File: config.mk
export PLATFORM = ihp-sg13g2
export DESIGN_NAME = interrupt_controller
export DESIGN_NICKNAME = d
export VERILOG_FILES = /design/src/rtl/interrupt_controller_pkg.sv /design/src/rtl/interrupt_controller_irq_sync_edge.sv /design/src/rtl/interrupt_controller.sv
export SDC_FILE = /design/constraint.sdc
export NUM_CORES = 1
export LEC_CHECK = 0
export BUFFER_PORTS_ARGS = -buffer_cell sg13g2_buf_2
export CAP_MARGIN = 40
export CORE_MARGIN = 20
export CORE_UTILIZATION = 45
export DETAILED_ROUTE_END_ITERATION = 12
export GPL_ROUTABILITY_DRIVEN = 0
export PLACE_DENSITY = 0.84
export SYNTH_ARGS = -nofsm -noshare
export SYNTH_HDL_FRONTEND = slang
export SYNTH_SLANG_ARGS = --single-unit
File: constraint.sdc
create_clock -name clk -period 0.9 [get_ports clk]
set_input_delay 0.045 -clock clk [delete_from_list [all_inputs] [get_ports clk]]
set_output_delay 0.045 -clock clk [all_outputs]
set_load 0.02 [all_outputs]
File: src/rtl/interrupt_controller_pkg.sv
// Shared definitions for the interrupt controller: FSM state encoding and default line count.
package interrupt_controller_pkg;

    typedef enum logic [1:0] {
        IC_IDLE = 2'd0,
        IC_REQ  = 2'd1,
        IC_SVC  = 2'd2
    } ic_state_t;

    localparam int unsigned IC_N_IRQ = 8;

endpackage

File: src/rtl/interrupt_controller_irq_sync_edge.sv
// Two-flop synchroniser for one raw interrupt line plus a one-cycle rising-edge pulse.
module irq_sync_edge (
    input  logic clk,
    input  logic reset,
    input  logic i_irq,
    output logic o_level,
    output logic o_rise
);

    logic r_s1;
    logic r_s2;
    logic r_s2_d;

    always_ff @(posedge clk or negedge reset) begin
        if (!reset) begin
            r_s1   <= 1'b0;
            r_s2   <= 1'b0;
            r_s2_d <= 1'b0;
        end else begin
            r_s1   <= i_irq;
            r_s2   <= r_s1;
            r_s2_d <= r_s2;
        end
    end

    assign o_level = r_s2;
    assign o_rise  = r_s2 & ~r_s2_d;

endmodule

File: src/rtl/interrupt_controller.sv
// Latches, masks and prioritises interrupt lines, then runs one req/ack handshake
// and holds the CPU in service until end-of-interrupt.
module interrupt_controller
    import interrupt_controller_pkg::*;
#(
    parameter int unsigned             N_IRQ     = IC_N_IRQ,
    parameter int unsigned             IDX_W     = $clog2(N_IRQ),
    parameter int unsigned             ADDR_W    = 10,
    parameter logic [ADDR_W-1:0]       VEC_BASE  = 10'h3F0,
    parameter logic [N_IRQ-1:0]        EDGE_MASK = 8'hFF,
    parameter logic [N_IRQ-1:0]        MASK_RST  = 8'hFF,
    parameter int unsigned             PRIO_MODE = 0
) (
    input  logic              clk,
    input  logic              reset,
    input  logic [N_IRQ-1:0]  irq_in,
    input  logic              mask_we,
    input  logic [N_IRQ-1:0]  mask_wdata,
    output logic [N_IRQ-1:0]  mask_q,
    output logic [N_IRQ-1:0]  pending_q,
    output logic              int_req,
    input  logic              int_ack,
    output logic [IDX_W-1:0]  int_idx,
    output logic [ADDR_W-1:0] int_addr,
    output logic              in_service,
    input  logic              eoi
);

    ic_state_t          r_state;
    ic_state_t          w_next;
    logic [N_IRQ-1:0]   w_level;
    logic [N_IRQ-1:0]   w_rise;
    logic [N_IRQ-1:0]   r_pend;
    logic [N_IRQ-1:0]   w_clr;
    logic [N_IRQ-1:0]   w_pending;
    logic [N_IRQ-1:0]   w_elig;
    logic [N_IRQ-1:0]   r_mask;
    logic [IDX_W-1:0]   r_idx;
    logic [IDX_W-1:0]   r_ptr;
    logic [IDX_W-1:0]   w_start;
    logic [IDX_W-1:0]   w_win;
    logic [ADDR_W-1:0]  r_addr;
    logic               w_take;
    logic               w_ack;

    // Circular search from start; iterating from the farthest offset down lets the nearest eligible line win.
    function automatic logic [IDX_W-1:0] prio_pick(input logic [N_IRQ-1:0] elig,
                                                   input logic [IDX_W-1:0] start);
        int unsigned      pos;
        logic [IDX_W-1:0] p;
        prio_pick = '0;
        for (int unsigned k = 0; k < N_IRQ; k++) begin
            pos = (32'(start) + (N_IRQ - 1 - k)) % N_IRQ;
            p   = IDX_W'(pos);
            if (elig[p]) prio_pick = p;
        end
    endfunction

    for (genvar g = 0; g < N_IRQ; g++) begin : g_sync
        irq_sync_edge u_sync (
            .clk     (clk),
            .reset   (reset),
            .i_irq   (irq_in[g]),
            .o_level (w_level[g]),
            .o_rise  (w_rise[g])
        );
    end

    assign w_pending = (r_pend & EDGE_MASK) | (w_level & ~EDGE_MASK);
    assign w_elig    = w_pending & r_mask;
    assign w_start   = (PRIO_MODE == 1) ? r_ptr : '0;
    assign w_win     = prio_pick(w_elig, w_start);
    assign w_take    = (r_state == IC_IDLE) && (w_elig != '0);
    assign w_ack     = (r_state == IC_REQ) && int_ack;

    always_comb begin
        w_clr = '0;
        if (w_ack) w_clr[r_idx] = 1'b1;
    end

    // A rise in the same cycle as the ack re-arms the line: set has priority over clear.
    always_ff @(posedge clk or negedge reset) begin
        if (!reset) begin
            r_pend <= '0;
        end else begin
            r_pend <= (w_rise | (r_pend & ~w_clr)) & EDGE_MASK;
        end
    end

    always_ff @(posedge clk or negedge reset) begin
        if (!reset) begin
            r_state <= IC_IDLE;
        end else begin
            r_state <= w_next;
        end
    end

    always_comb begin
        w_next = r_state;
        unique case (r_state)
            IC_IDLE: if (w_elig != '0) w_next = IC_REQ;
            IC_REQ:  if (int_ack)      w_next = IC_SVC;
            IC_SVC:  if (eoi)          w_next = IC_IDLE;
            default:                   w_next = IC_IDLE;
        endcase
    end

    always_comb begin
        int_req    = (r_state == IC_REQ);
        in_service = (r_state == IC_SVC);
    end

    always_ff @(posedge clk or negedge reset) begin
        if (!reset) begin
            r_idx  <= '0;
            r_addr <= '0;
            r_ptr  <= '0;
            r_mask <= MASK_RST;
        end else begin
            if (w_take) begin
                r_idx  <= w_win;
                r_addr <= VEC_BASE + ADDR_W'(w_win);
            end
            if (w_ack && (PRIO_MODE == 1)) begin
                r_ptr <= IDX_W'((32'(r_idx) + 1) % N_IRQ);
            end
            if (mask_we) begin
                r_mask <= mask_wdata;
            end
        end
    end

    assign mask_q    = r_mask;
    assign pending_q = w_pending;
    assign int_idx   = r_idx;
    assign int_addr  = r_addr;

endmodule
# Yosys cells after proc, flatten, opt, wreduce, memory -nomap -nowiden

Cells that the tools add are included.

Flip-flop bits (word level): 55
Bits of input ports: 21
Logic and storage cells: 78
Output and inout bits: 31

Equal/unequal tests: 5
Muxes and demuxes: 15
Reductions and logical operators: 6
$add $sub $neg: 1
Bitwise logic cells: 20
Magnitude comparators: 2

Operator list:

| kind                  | count |
|---|---|
| $mux W3               | 8 |
| $and A8 B8 Y8         | 2 |
| $and A1 B1 Y1         | 8 |
| $mux W8               | 1 |
| $not A1 Y1            | 8 |
| $not A8 Y8            | 1 |
| $or A8 B8 Y8          | 1 |
| $reduce_bool A8 Y1    | 1 |
| $add A5 B4 Y6 const A | 1 |
| $mux W2               | 3 |
| $ne A2 B1 Y1 const B  | 3 |
| $pmux W2 S3           | 1 |
| $lt A3 B4 Y1 const B  | 1 |
| $demux W1 S3          | 1 |
| $ge A3 B1 Y1 const B  | 1 |
| $logic_and A1 B1 Y1   | 3 |
| $reduce_and A3 Y1     | 1 |
| $eq A2 B1 Y1 const B  | 1 |
| $eq A2 B2 Y1 const B  | 1 |
| $logic_not A2 Y1      | 1 |
| $mux W1               | 1 |

# Longest topological paths before layout

Gate-level depths: netlist (run 1).

Word-level depth: 10
Mapped depth: 5
Mapped depth without buffers: 5

# Modules after synthesis

From an unflattened synthesis (run 1), not the netlist that was laid out.

Cell total of the unflattened synthesis: 146
Area, all modules: 3173.3 um2

Modules (own cells, without submodules):

| module               | area each (um2) | seq. area each (um2) | instances | cells an instance |
|---|---|---|---|---|
| interrupt_controller | 1896.0          | 1077.8               | 1         | 114 |
| irq_sync_edge        | 159.7           | 147.0                | 8         | 4 |

# Least setup slack after synthesis (run 1)

No wires, ideal clock.

Path type: register -> register
Start: reg r_pend[3], in the netlist pending_q[3]
End: reg r_idx[0], in the netlist int_idx[0]
Buffers on the path: 0
Clock period less this slack: 0.895 ns
Library setup time: 0.122 ns
Path slack: 0.005 ns
Cell stages (with the launch flop): 6
Required time: 0.778 ns
Data arrival time: 0.773 ns
Path through: dfrbpq_1 > nand2b_1 > nor2b_2 > nand4_1 > nand2_2 > mux2_1

Word-level cells in the longest chain between the ends: 5
Elaborated cells between the ends (all ways): 7
Classes of those cells: 4 x mux; 1 x bitwise; 2 x reduce/logical

Ends and longest elaborated chain:

| what                   | RTL line                    | source |
|---|---|---|
| from (decl)            | interrupt_controller.sv:33  | `logic [N_IRQ-1:0] r_pend;` |
| from (signal assigned) | interrupt_controller.sv:86  | `r_pend <= (w_rise \| (r_pend & ~w_clr)) & EDGE_MASK;` |
| $and A8 B8 Y8 (*)      | interrupt_controller.sv:70  | `assign w_elig = w_pending & r_mask;` |
| $mux W3 (4 in a row)   | interrupt_controller.sv:55  | `if (elig[p]) prio_pick = p;` |
| to (signal assigned)   | interrupt_controller.sv:121 | `r_idx <= w_win;` |
| to (decl)              | interrupt_controller.sv:38  | `logic [IDX_W-1:0] r_idx;` |

Mark *: on every way between the ends. The rest lies on a longest branch, timed or not.
A chain may end at the register's enable or synchronous reset.

# Worst setup path in the final report (run 1)

Start: reg r_mask[3], in the netlist mask_q[3]
End: reg r_state[0]

Word-level cells in the longest chain between the ends: 4

Ends and longest elaborated chain:

| what                               | RTL line                    | source |
|---|---|---|
| from (decl)                        | interrupt_controller.sv:37  | `logic [N_IRQ-1:0] r_mask;` |
| from (signal assigned)             | interrupt_controller.sv:128 | `r_mask <= mask_wdata;` |
| $and A8 B8 Y8                      | interrupt_controller.sv:70  |  |
| $reduce_bool A8 Y1                 | interrupt_controller.sv:101 | `IC_IDLE: if (w_elig != '0) w_next = IC_REQ;` |
| $ne A2 B1 Y1 (no source line)      | n/a                         |  |
| $reduce_and A3 Y1 (no source line) | n/a                         |  |
| to (signal assigned)               | interrupt_controller.sv:94  | `r_state <= w_next;` |
| to (decl)                          | interrupt_controller.sv:29  | `ic_state_t r_state;` |

No other way between the ends.

==> results of run 1 <==
## stage by stage
step / setup TNS, ns / hold WS [ns] / cell area (um2)
after global placement: 0 / 0.136 / 3640
after detailed placement: -0.0297 / 0.136 / 3640
final: -0.0764 / 0.0565 / 4120
after CTS: -0.0203 / 0.00271 / 4070
after floorplan: 0 / 0.0772 / 3110
after global routing: -0.278 / 0.0536 / 4120
## worst reg2reg max path: cells and delay by family, from the launching register on
kind | cells | stage delay (ns)
simple gates | 4 | 0.43
flops | 1 | 0.19
buf+inv | 1 | 0.11
compound gates | 1 | 0.10
## layout make-up
type	instances	area, um2	share of cell area
clock buffer	9	131	0.0317
timing repair buffer	92	934	0.227
clock inverter	2	10.9	0.00264
inverter	17	96.2	0.0233
multi-input combinational	75	691	0.168
sequential	46	2250	0.546
tie	1	7.26	0.00176
## logic make-up after synthesis
group,after synthesis
buffers and inverters,27
flip-flops,46
AO/OA/AOI/OAI,34
multiplexers,1
other,1
AND/OR/NAND/NOR,40
## final timing paths
path / to / cells past startpoint / from
worst max-delay path: r_state[0] / 6 / mask_q[3]
worst min-delay path: int_addr[2] / 1 / reset
min in group clk: r_state[0] / 4 / int_ack
worst max register to register: r_state[0] / 6 / mask_q[3]
worst min register to register: g_sync[0].u_sync.o_level / 0 / g_sync[0].u_sync.r_s1
max in group asynchronous: g_sync[4].u_sync.r_s2_d / 3 / reset
## metal layers
layer | up-vias | GRT usage
Metal5 | - | 0
Metal4 | 0 | 0
Metal3 | 25 | 0.0786
Metal2 | 542 | 0.144
Metal1 | 695 | -
## what timing repair did
action | 4_1_cts | 5_1_grt
pin swaps | 1 | 7
setup buffers | 2 | 3
hold buffers | 17 | 1
endpoints found under the hold margin | 16 | 1
cloned | 0 | 0
endpoints found under the setup margin | 2 | 11
resized for setup | 0 | 4
## registers in the layout (all words and copies together), names as in the netlist
signal / cells
g_sync.u_sync.r_s2_d: 8
g_sync.u_sync.r_s1: 8
r_state: 2
int_addr: 2
pending_q: 8
mask_q: 8
g_sync.u_sync.o_level: 8
int_idx: 2
## synth_stat cells (all sizes together)
library cell,n
a221oi,1
nand2,8
mux2,1
dfrbpq,46
nor2b,8
buf,10
nand3,1
tielo,1
nand2b,7
o21ai,19
a21oi,14
inv,17
nor2,13
nand4,1
or2,2
## power by group
group | switching, mW | total [mW] | internal (mW)
combinational | 0.642 | 1.16 | 0.513
clock | 0.406 | 0.780 | 0.374
sequential | 0.153 | 3.21 | 3.05
==> run metrics, run 1 <==
post-DP HPWL=4.18 mm; Initial DRT Pass Iterations=4; Detailed Route Iter0 Violations=between 40 and 50; clk sink count=46; crit start category=register; Slew @ Worst Pin=0.225 ns; CTS tree=built; Setup violations, final=2; GR Util All Layers=0.0535; CTS max path bufs=2; Syn Std Cell Area=0.00311 mm2; Syn Inst Count=approximately 150; Final Cycle Share=1.05; largest net degree at the start of global routing=9; Critical Path End Type=register; Total Wirelength=5.70 mm; top sig layer=Metal4; unrepaired setup endpoints after global routing=yes; Yosys cell types=18; Max rail drop VDD=~7.5 mV; mux cell area share after synthesis=0.00583; CP max stage cell=dfrbpq_1; Final Skew=0.00534 ns; failing checks=negative setup slack; Required @ worst endpoint=1.01 ns; XOR/XNOR share of the synthesized area=0; Pwr Total=between 5 and 6 mW; # placed instances=208; height of the die=between 100 and 150 um; Die Area=0.0152 mm2; Final min period=between 0.9 and 1 ns; die width=123 um; syn nets=170; Place WS=-0.0203 ns; WS Path Type=register to register; Synth area leader=dfrbpq_1; PwrDens=1250 mW/mm2; fillcell total=approximately 300; layout cell share with drive strength beyond 1=0.302; I/O Pins=52; share of the synthesized area in the top cell type=0.724; Area growth syn-to-layout=32.5%; Root Driver=buf_4; Clock transition at path regs=roughly 0.05 ns; WP data arrival=1.05 ns; total CTS buffers=9; final hold vios=0; Pleak=187 nW; CP cell instances=nand2b_1, nor2b_2, nand4_1, buf_1, o21ai_1, nor2_1; Final ANT Viol Nets=0; max-fanout violation count=0; site row count=21; max-slew violations=0; status=complete, but fails checks; register bit count reported by yosys=46; Max Cap Viol=0; ant diodes=0; wl on Metal2=3.22 mm; Residual DRC=0; gr ovfl total=0; CP max FO=2; sequential-to-total area share from yosys stat=0.724; Reg2Reg Setup Slack=-0.05 ns; Clk Latency, worst-skew pair=0.23 ns; via count=1262; most common cell after layout, fill and taps aside=buf_2; Finished Layout Cells=242; complex-gate fraction of the synthesized area=0.104; max frequency=1050 MHz; max incr delay on CP=0.19 ns; Avg Cell Area, Syn=20.9 um2; starting density of the core=0.475; first-pass GRT wire length=a little under 9 mm; Finished Core Util=0.629; Metal3 WL post-DR=roughly 2.4 mm; cells taking the most area after synthesis=dfrbpq_1, o21ai_1, a21oi_1, nor2_1, inv_1; YS warnings=1; most frequent cells in the layout=buf_2, dfrbpq_1, buf_1; CP Buf/Inv Count=1; Layout Nets=approximately 260; Hold Path Class=input pin to asynchronous set/reset pin; largest family of logic cells by synthesized area=simple AND/OR/NAND/NOR gates; tapcell count=0; routed len/inst=23.6 um; number of global-route vias before repair=1275; antenna violations before repair=0; final worst slack=-0.0481 ns; via-per-instance ratio=5.21; Simple-Gate Fraction of Synth Area=0.111; delay-heaviest family, CP=simple AND/OR/NAND/NOR gates; slew margin rel.=0.910; port bufs=50; core area=0.00655 mm2; DR WL Metal4=76 um; CTS H-tree lvls=3
(Power assumes the default switching activity.)
==> run 2, diff against run 1 <==
Settings changed: CELL_PAD_IN_SITES_DETAIL_PLACEMENT from default to 2, CELL_PAD_IN_SITES_GLOBAL_PLACEMENT from default to 2, CORE_UTILIZATION 45 to 32, CTS_BUF_LIST from default to sg13g2_buf_8, PLACE_DENSITY 0.84 to 0.87.
==> run metrics, run 2 (synthesis gave the netlist of run 1 again) <==
total negative slack=-0.0439 ns (+0.0326 ns); most common cell after layout, fill and taps aside=buf_2; Root Driver=buf_8; Hold Path Class=input pin to register; Final ANT Viol Nets=0 (unchanged); Setup violations, final=2 (unchanged); multi-input logic area=699 um2 (+1.0%); via-per-instance ratio=5.40 (+3.5%); CTS max path bufs=2 (unchanged); layout cell share with drive strength beyond 1=0.301 (-0.000398); clk sink count=46 (unchanged); Layout Cell Area excl Fill=0.00410 mm2 (-0.48%); tapcell count=0 (unchanged); CTS H-tree lvls=3 (unchanged); height of the die=139 um (+13%); slew margin rel.=0.896 (-0.0144); Final min period=0.923 ns (-0.0253 ns); antenna violations before repair=0 (unchanged); ant diodes=0 (unchanged); CTS tree=built; Die Area=0.0192 mm2 (+27%); unrepaired setup endpoints after global routing=yes; final worst slack=-0.0228 ns (+0.0253 ns); Sequential Area=0.00226 mm2 (about the same); max-fanout violation count=0 (unchanged); hold depth=2; first-pass GRT wire length=9.76 mm (+12%); most frequent cells in the layout=buf_2, dfrbpq_1, buf_1; Final Cycle Share=1.03 (-0.0281); WP data arrival=0.98 ns (-0.07 ns); Detailed Route Iter0 Violations=67 (+46%); Pleak=350 nW (+87%); Total Wirelength=6.54 mm (+15%); CP max FO=2 (unchanged); I/O Pins=52 (unchanged); Clock transition at path regs=0.03 ns (-0.02 ns); status=complete, but fails checks; number of global-route vias before repair=1390 (+9.0%); gr ovfl total=0 (unchanged); Pwr Total=5.65 mW (+9.9%); Initial DRT Pass Iterations=4 (unchanged); Slew @ Worst Pin=0.261 ns (+0.0360 ns); Final Skew=0.00180 ns (-0.00353 ns); path depth of the worst reg2reg path=5 (-1); Finished Core Util=0.441 (-0.188); PwrDens=1380 mW/mm2 (+10%); crit start category=register; WS Path Type=register to register; Clk Latency, worst-skew pair=0.17 ns (-0.06 ns); core area=0.00930 mm2 (+42%); via count=1290 (+2.2%); GR Util All Layers=0.0468 (-0.00660); Critical Path End Type=register; site row count=25 (+19%); Cell Area, Placed=0.00370 mm2 (+1.7%); final hold vios=0 (unchanged); fillcell total=587 (+95%); die width=139 um (+13%); post-DP HPWL=5.03 mm (+20%); Max Cap Viol=0 (unchanged); starting density of the core=0.335 (-0.140); total CTS buffers=9 (unchanged); Layout Nets=260 (-1.1%); Place WS=-0.0476 ns (-0.0273 ns); Required @ worst endpoint=0.95 ns (-0.06 ns); port bufs=50 (unchanged); Residual DRC=0 (unchanged); max-slew violations=0 (unchanged); largest net degree at the start of global routing=9 (unchanged); Area growth syn-to-layout=31.8%; routed len/inst=27.3 um (+16%); Max rail drop VDD=10.6 mV (+42%); failing checks=negative setup slack; max frequency=1080 MHz (+2.7%)
run 2: cell types whose count changed in the layout (fill, tap and decap cells not counted), moves of 2 or more:
cell           previous run  this run
buf_1                    20        29
buf_2                    53        51
buf_4                    10         0
buf_8                     0        10
dlygate4sd3_1            18         8
inv_1                    17        19
inv_2                     2         0
run 2: cell type report:
class	instances	area share
clock buffers	9	0.0517
clock inverters	2	0.00265
inverters	17	0.0225
multi-input cells	75	0.170
flip-flops and latches	46	0.550
tie cells	1	0.00177
repair buffers	89	0.202
run 2: through the flow:
| step | hold slack (ns) | instances |
|---|---|---|
| 6_report | 0.0103 | 239 |
| 5_1_grt | 0.00690 | 239 |
| 4_1_cts | 0.00709 | 237 |
| 3_5_place_dp | 0.137 | 215 |
| 3_3_place_gp | 0.136 | 215 |
| 2_1_floorplan | 0.0772 | 149 |
run 2: routing by layer:
metal	vias to the layer above	GRT usage	routed length [um]
Metal5	-	0	0
Metal4	0	0	33
Metal3	10	0.0691	2680
Metal2	584	0.125	3820
Metal1	696	-	-
run 2: power by group:
part	switching (mW)	internal (mW)
logic	0.696	0.513
registers	0.156	3.06
clock network	0.479	0.741
total	1.33	4.32
run 2: worst max-delay path, stage by stage (launching register included):
cell and delay, ns:
dfrbpq_1 0.19, nand2b_1 0.08, nor2b_2 0.12, nand4_1 0.18, nand2_2 0.08, mux2_1 0.16
run 2: what timing repair did:
action / in CTS / in global routing
setup buffers: 3 / 2
hold endpoints to repair: 8 / 0
resized for setup: 1 / 4
pin swaps: 4 / 7
hold buffers: 8 / 0
setup endpoints to repair: 5 / 12
run 2: final timing paths:
check | start | endpoint | slack, ns
setup / recovery | mask_q[5] | int_idx[0] | -0.02
min in group asynchronous | reset | g_sync[0].u_sync.o_level | 0.12
max in group asynchronous | reset | g_sync[4].u_sync.r_s2_d | 0.51
setup reg to reg | mask_q[5] | int_idx[0] | -0.02
hold reg to reg | g_sync[5].u_sync.r_s1 | g_sync[5].u_sync.o_level | 0.19
hold / removal | mask_wdata[1] | mask_q[1] | 0.01
==> run 3, diff against run 2 <==
Settings changed: CELL_PAD_IN_SITES_DETAIL_PLACEMENT 2 to 1, CORE_ASPECT_RATIO from default to 1.25, HOLD_SLACK_MARGIN from default to 0.05.
==> run metrics, run 3 (synthesis gave the netlist of run 1 again) <==
part of the power in registers=0.570 (about the same); Final Skew=0.00223 ns (+0.000422 ns); Clock transition at path regs=0.03 ns (about the same); Clock Power Share=0.218 (+0.002); crit start category=register; largest net degree at the start of global routing=9 (unchanged); sw power=1.30 mW (-2.6%); Die Area=0.0193 mm2 (+0.25%); failing checks=negative setup slack; starting density of the core=0.335 (about the same); most frequent cells in the layout=buf_2, dfrbpq_1, buf_1; Max Cap Viol=0 (unchanged); Total Wirelength=6.07 mm (-7.1%); die width=128 um (-7.5%); ant diodes=0 (unchanged); Root Driver=buf_8; Final Cycle Share=1.02 (-0.00521); port bufs=50 (unchanged); max frequency=1090 MHz (+0.51%); layout cell share with drive strength beyond 1=0.294 (-0.00760); status=complete, but fails checks; # placed instances=215 (unchanged); PwrDens=1320 mW/mm2 (-4.1%); final hold slack=0.0601 ns (+0.0498 ns); final hold vios=0 (unchanged); fillcell total=623 (+6.1%); core area=0.00930 mm2 (about the same); Hold Path Class=input pin to register; Max rail drop VDD=6.12 mV (-42%); clk sink count=46 (unchanged); WS Path Type=register to register; antenna violations before repair=0 (unchanged); Layout Nets=273 (+5.0%); most common cell after layout, fill and taps aside=buf_2; slew margin rel.=0.906 (+0.00999); routed len/inst=24.1 um (-12%); tapcell count=0 (unchanged); site row count=28 (+12%); Detailed Route Iter0 Violations=48 (-28%); CP max FO=2 (unchanged); height of the die=150 um (+8.4%); Switching Fraction=0.230 (-0.00560); via count=1275 (-1.2%); CTS max path bufs=2 (unchanged); CTS tree=built; GR Util All Layers=0.0458 (-0.00103); post-DP HPWL=4.53 mm (-9.9%); Required @ worst endpoint=0.96 ns (about the same); Final min period=0.918 ns (-0.00469 ns); Pleak=323 nW (-7.7%); total negative slack=-0.0324 ns (+0.0114 ns); gr ovfl total=0 (unchanged); Pint=4.34 mW (+0.46%); Clk Latency, worst-skew pair=0.17 ns (about the same); max-slew violations=0 (unchanged); Initial DRT Pass Iterations=3 (-1); number of global-route vias before repair=1374 (-1.2%); Residual DRC=0 (unchanged); WP data arrival=0.98 ns (about the same); Reg2Reg Setup Slack=-0.02 ns (about the same); Critical Path End Type=register; final worst slack=-0.0181 ns (+0.00469 ns); max-fanout violation count=0 (unchanged); Setup violations, final=2 (unchanged); I/O Pins=52 (unchanged); first-pass GRT wire length=9.18 mm (-6.0%); Finished Layout Cells=252 (+5.4%); Slew @ Worst Pin=0.235 ns (-0.0251 ns); Pwr Total=5.63 mW (-0.27%); Finished Core Util=0.459 (+0.0177); Comb power frac=0.212 (-0.002); Final ANT Viol Nets=0 (unchanged); CTS H-tree lvls=3 (unchanged); total CTS buffers=9 (unchanged); via-per-instance ratio=5.06 (-6.3%); unrepaired setup endpoints after global routing=yes; Area growth syn-to-layout=37.1%
[run 3: cell count changes in the layout (fill, tap and decap cells not counted), sizes merged]
cell / before / now
dlygate4sd3: 8 / 17
buf: 90 / 94
[run 3: final cells by class]
type	instances	area, um2	share of cell area
clock buffers	9	212	0.0497
clock inverters	2	10.9	0.00255
inverters	17	96.2	0.0225
multi-input cells	75	697	0.163
flip-flops and latches	46	2260	0.528
tie cells	1	7.26	0.00170
repair buffers	102	989	0.232
[run 3: path summary, 6_finish.rpt]
kind                                             to  cells after the start                   from
max                                      r_state[0]                      6              mask_q[3]
min                                      r_state[1]                      3                    eoi
max reg2reg                              r_state[0]                      6              mask_q[3]
min reg2reg                g_sync[5].u_sync.o_level                      0  g_sync[5].u_sync.r_s1
max in group asynchronous                 mask_q[7]                      2                  reset
min in group asynchronous   g_sync[0].u_sync.r_s2_d                      1                  reset
[run 3: power by group through the flow]
| stage | Sequential, mW | Clock [mW] | Combinational, mW |
|---|---|---|---|
| final | 3.21 | 1.23 | 1.20 |
| after global routing | 3.24 | 1.34 | 1.32 |
| after CTS | 3.21 | 1.26 | 1.17 |
| after detailed placement | 3.23 | 0 | 1.10 |
| after global placement | 3.22 | 0 | 1.08 |
| after floorplan | 3.31 | 0 | 0.510 |
[run 3: through the flow]
stage / setup WS (ns) / area, um2
after floorplan: 0.00503 / 3110
after global placement: 0.00546 / 3690
after detailed placement: -0.0336 / 3690
after CTS: -0.00573 / 4190
after global routing: -0.0853 / 4270
final: -0.0181 / 4270
[run 3: routing by layer]
layer   wire [um]  global-route usage  vias to the layer above
Metal1          -                   -                      723
Metal2       3600               0.122                      543
Metal3       2400              0.0668                        9
Metal4         70            0.000990                        0
Metal5          0                   0                        -
[run 3: worst max-delay path, stage by stage (launching register included)]
cell      delay [ns]
dfrbpq_1        0.18
nand2b_1        0.08
nor2b_2         0.12
nand4_1         0.18
buf_1           0.11
o21ai_1         0.09
nor2_1          0.04
[run 3: timing repair]
| action | CTS | global route |
|---|---|---|
| gates resized for setup | 0 | 7 |
| hold buffers | 16 | 1 |
| setup buffers | 3 | 7 |
| hold endpoints to repair | 16 | 1 |
| pin swaps | 1 | 5 |
| endpoints found under the setup margin | 3 | 10 |
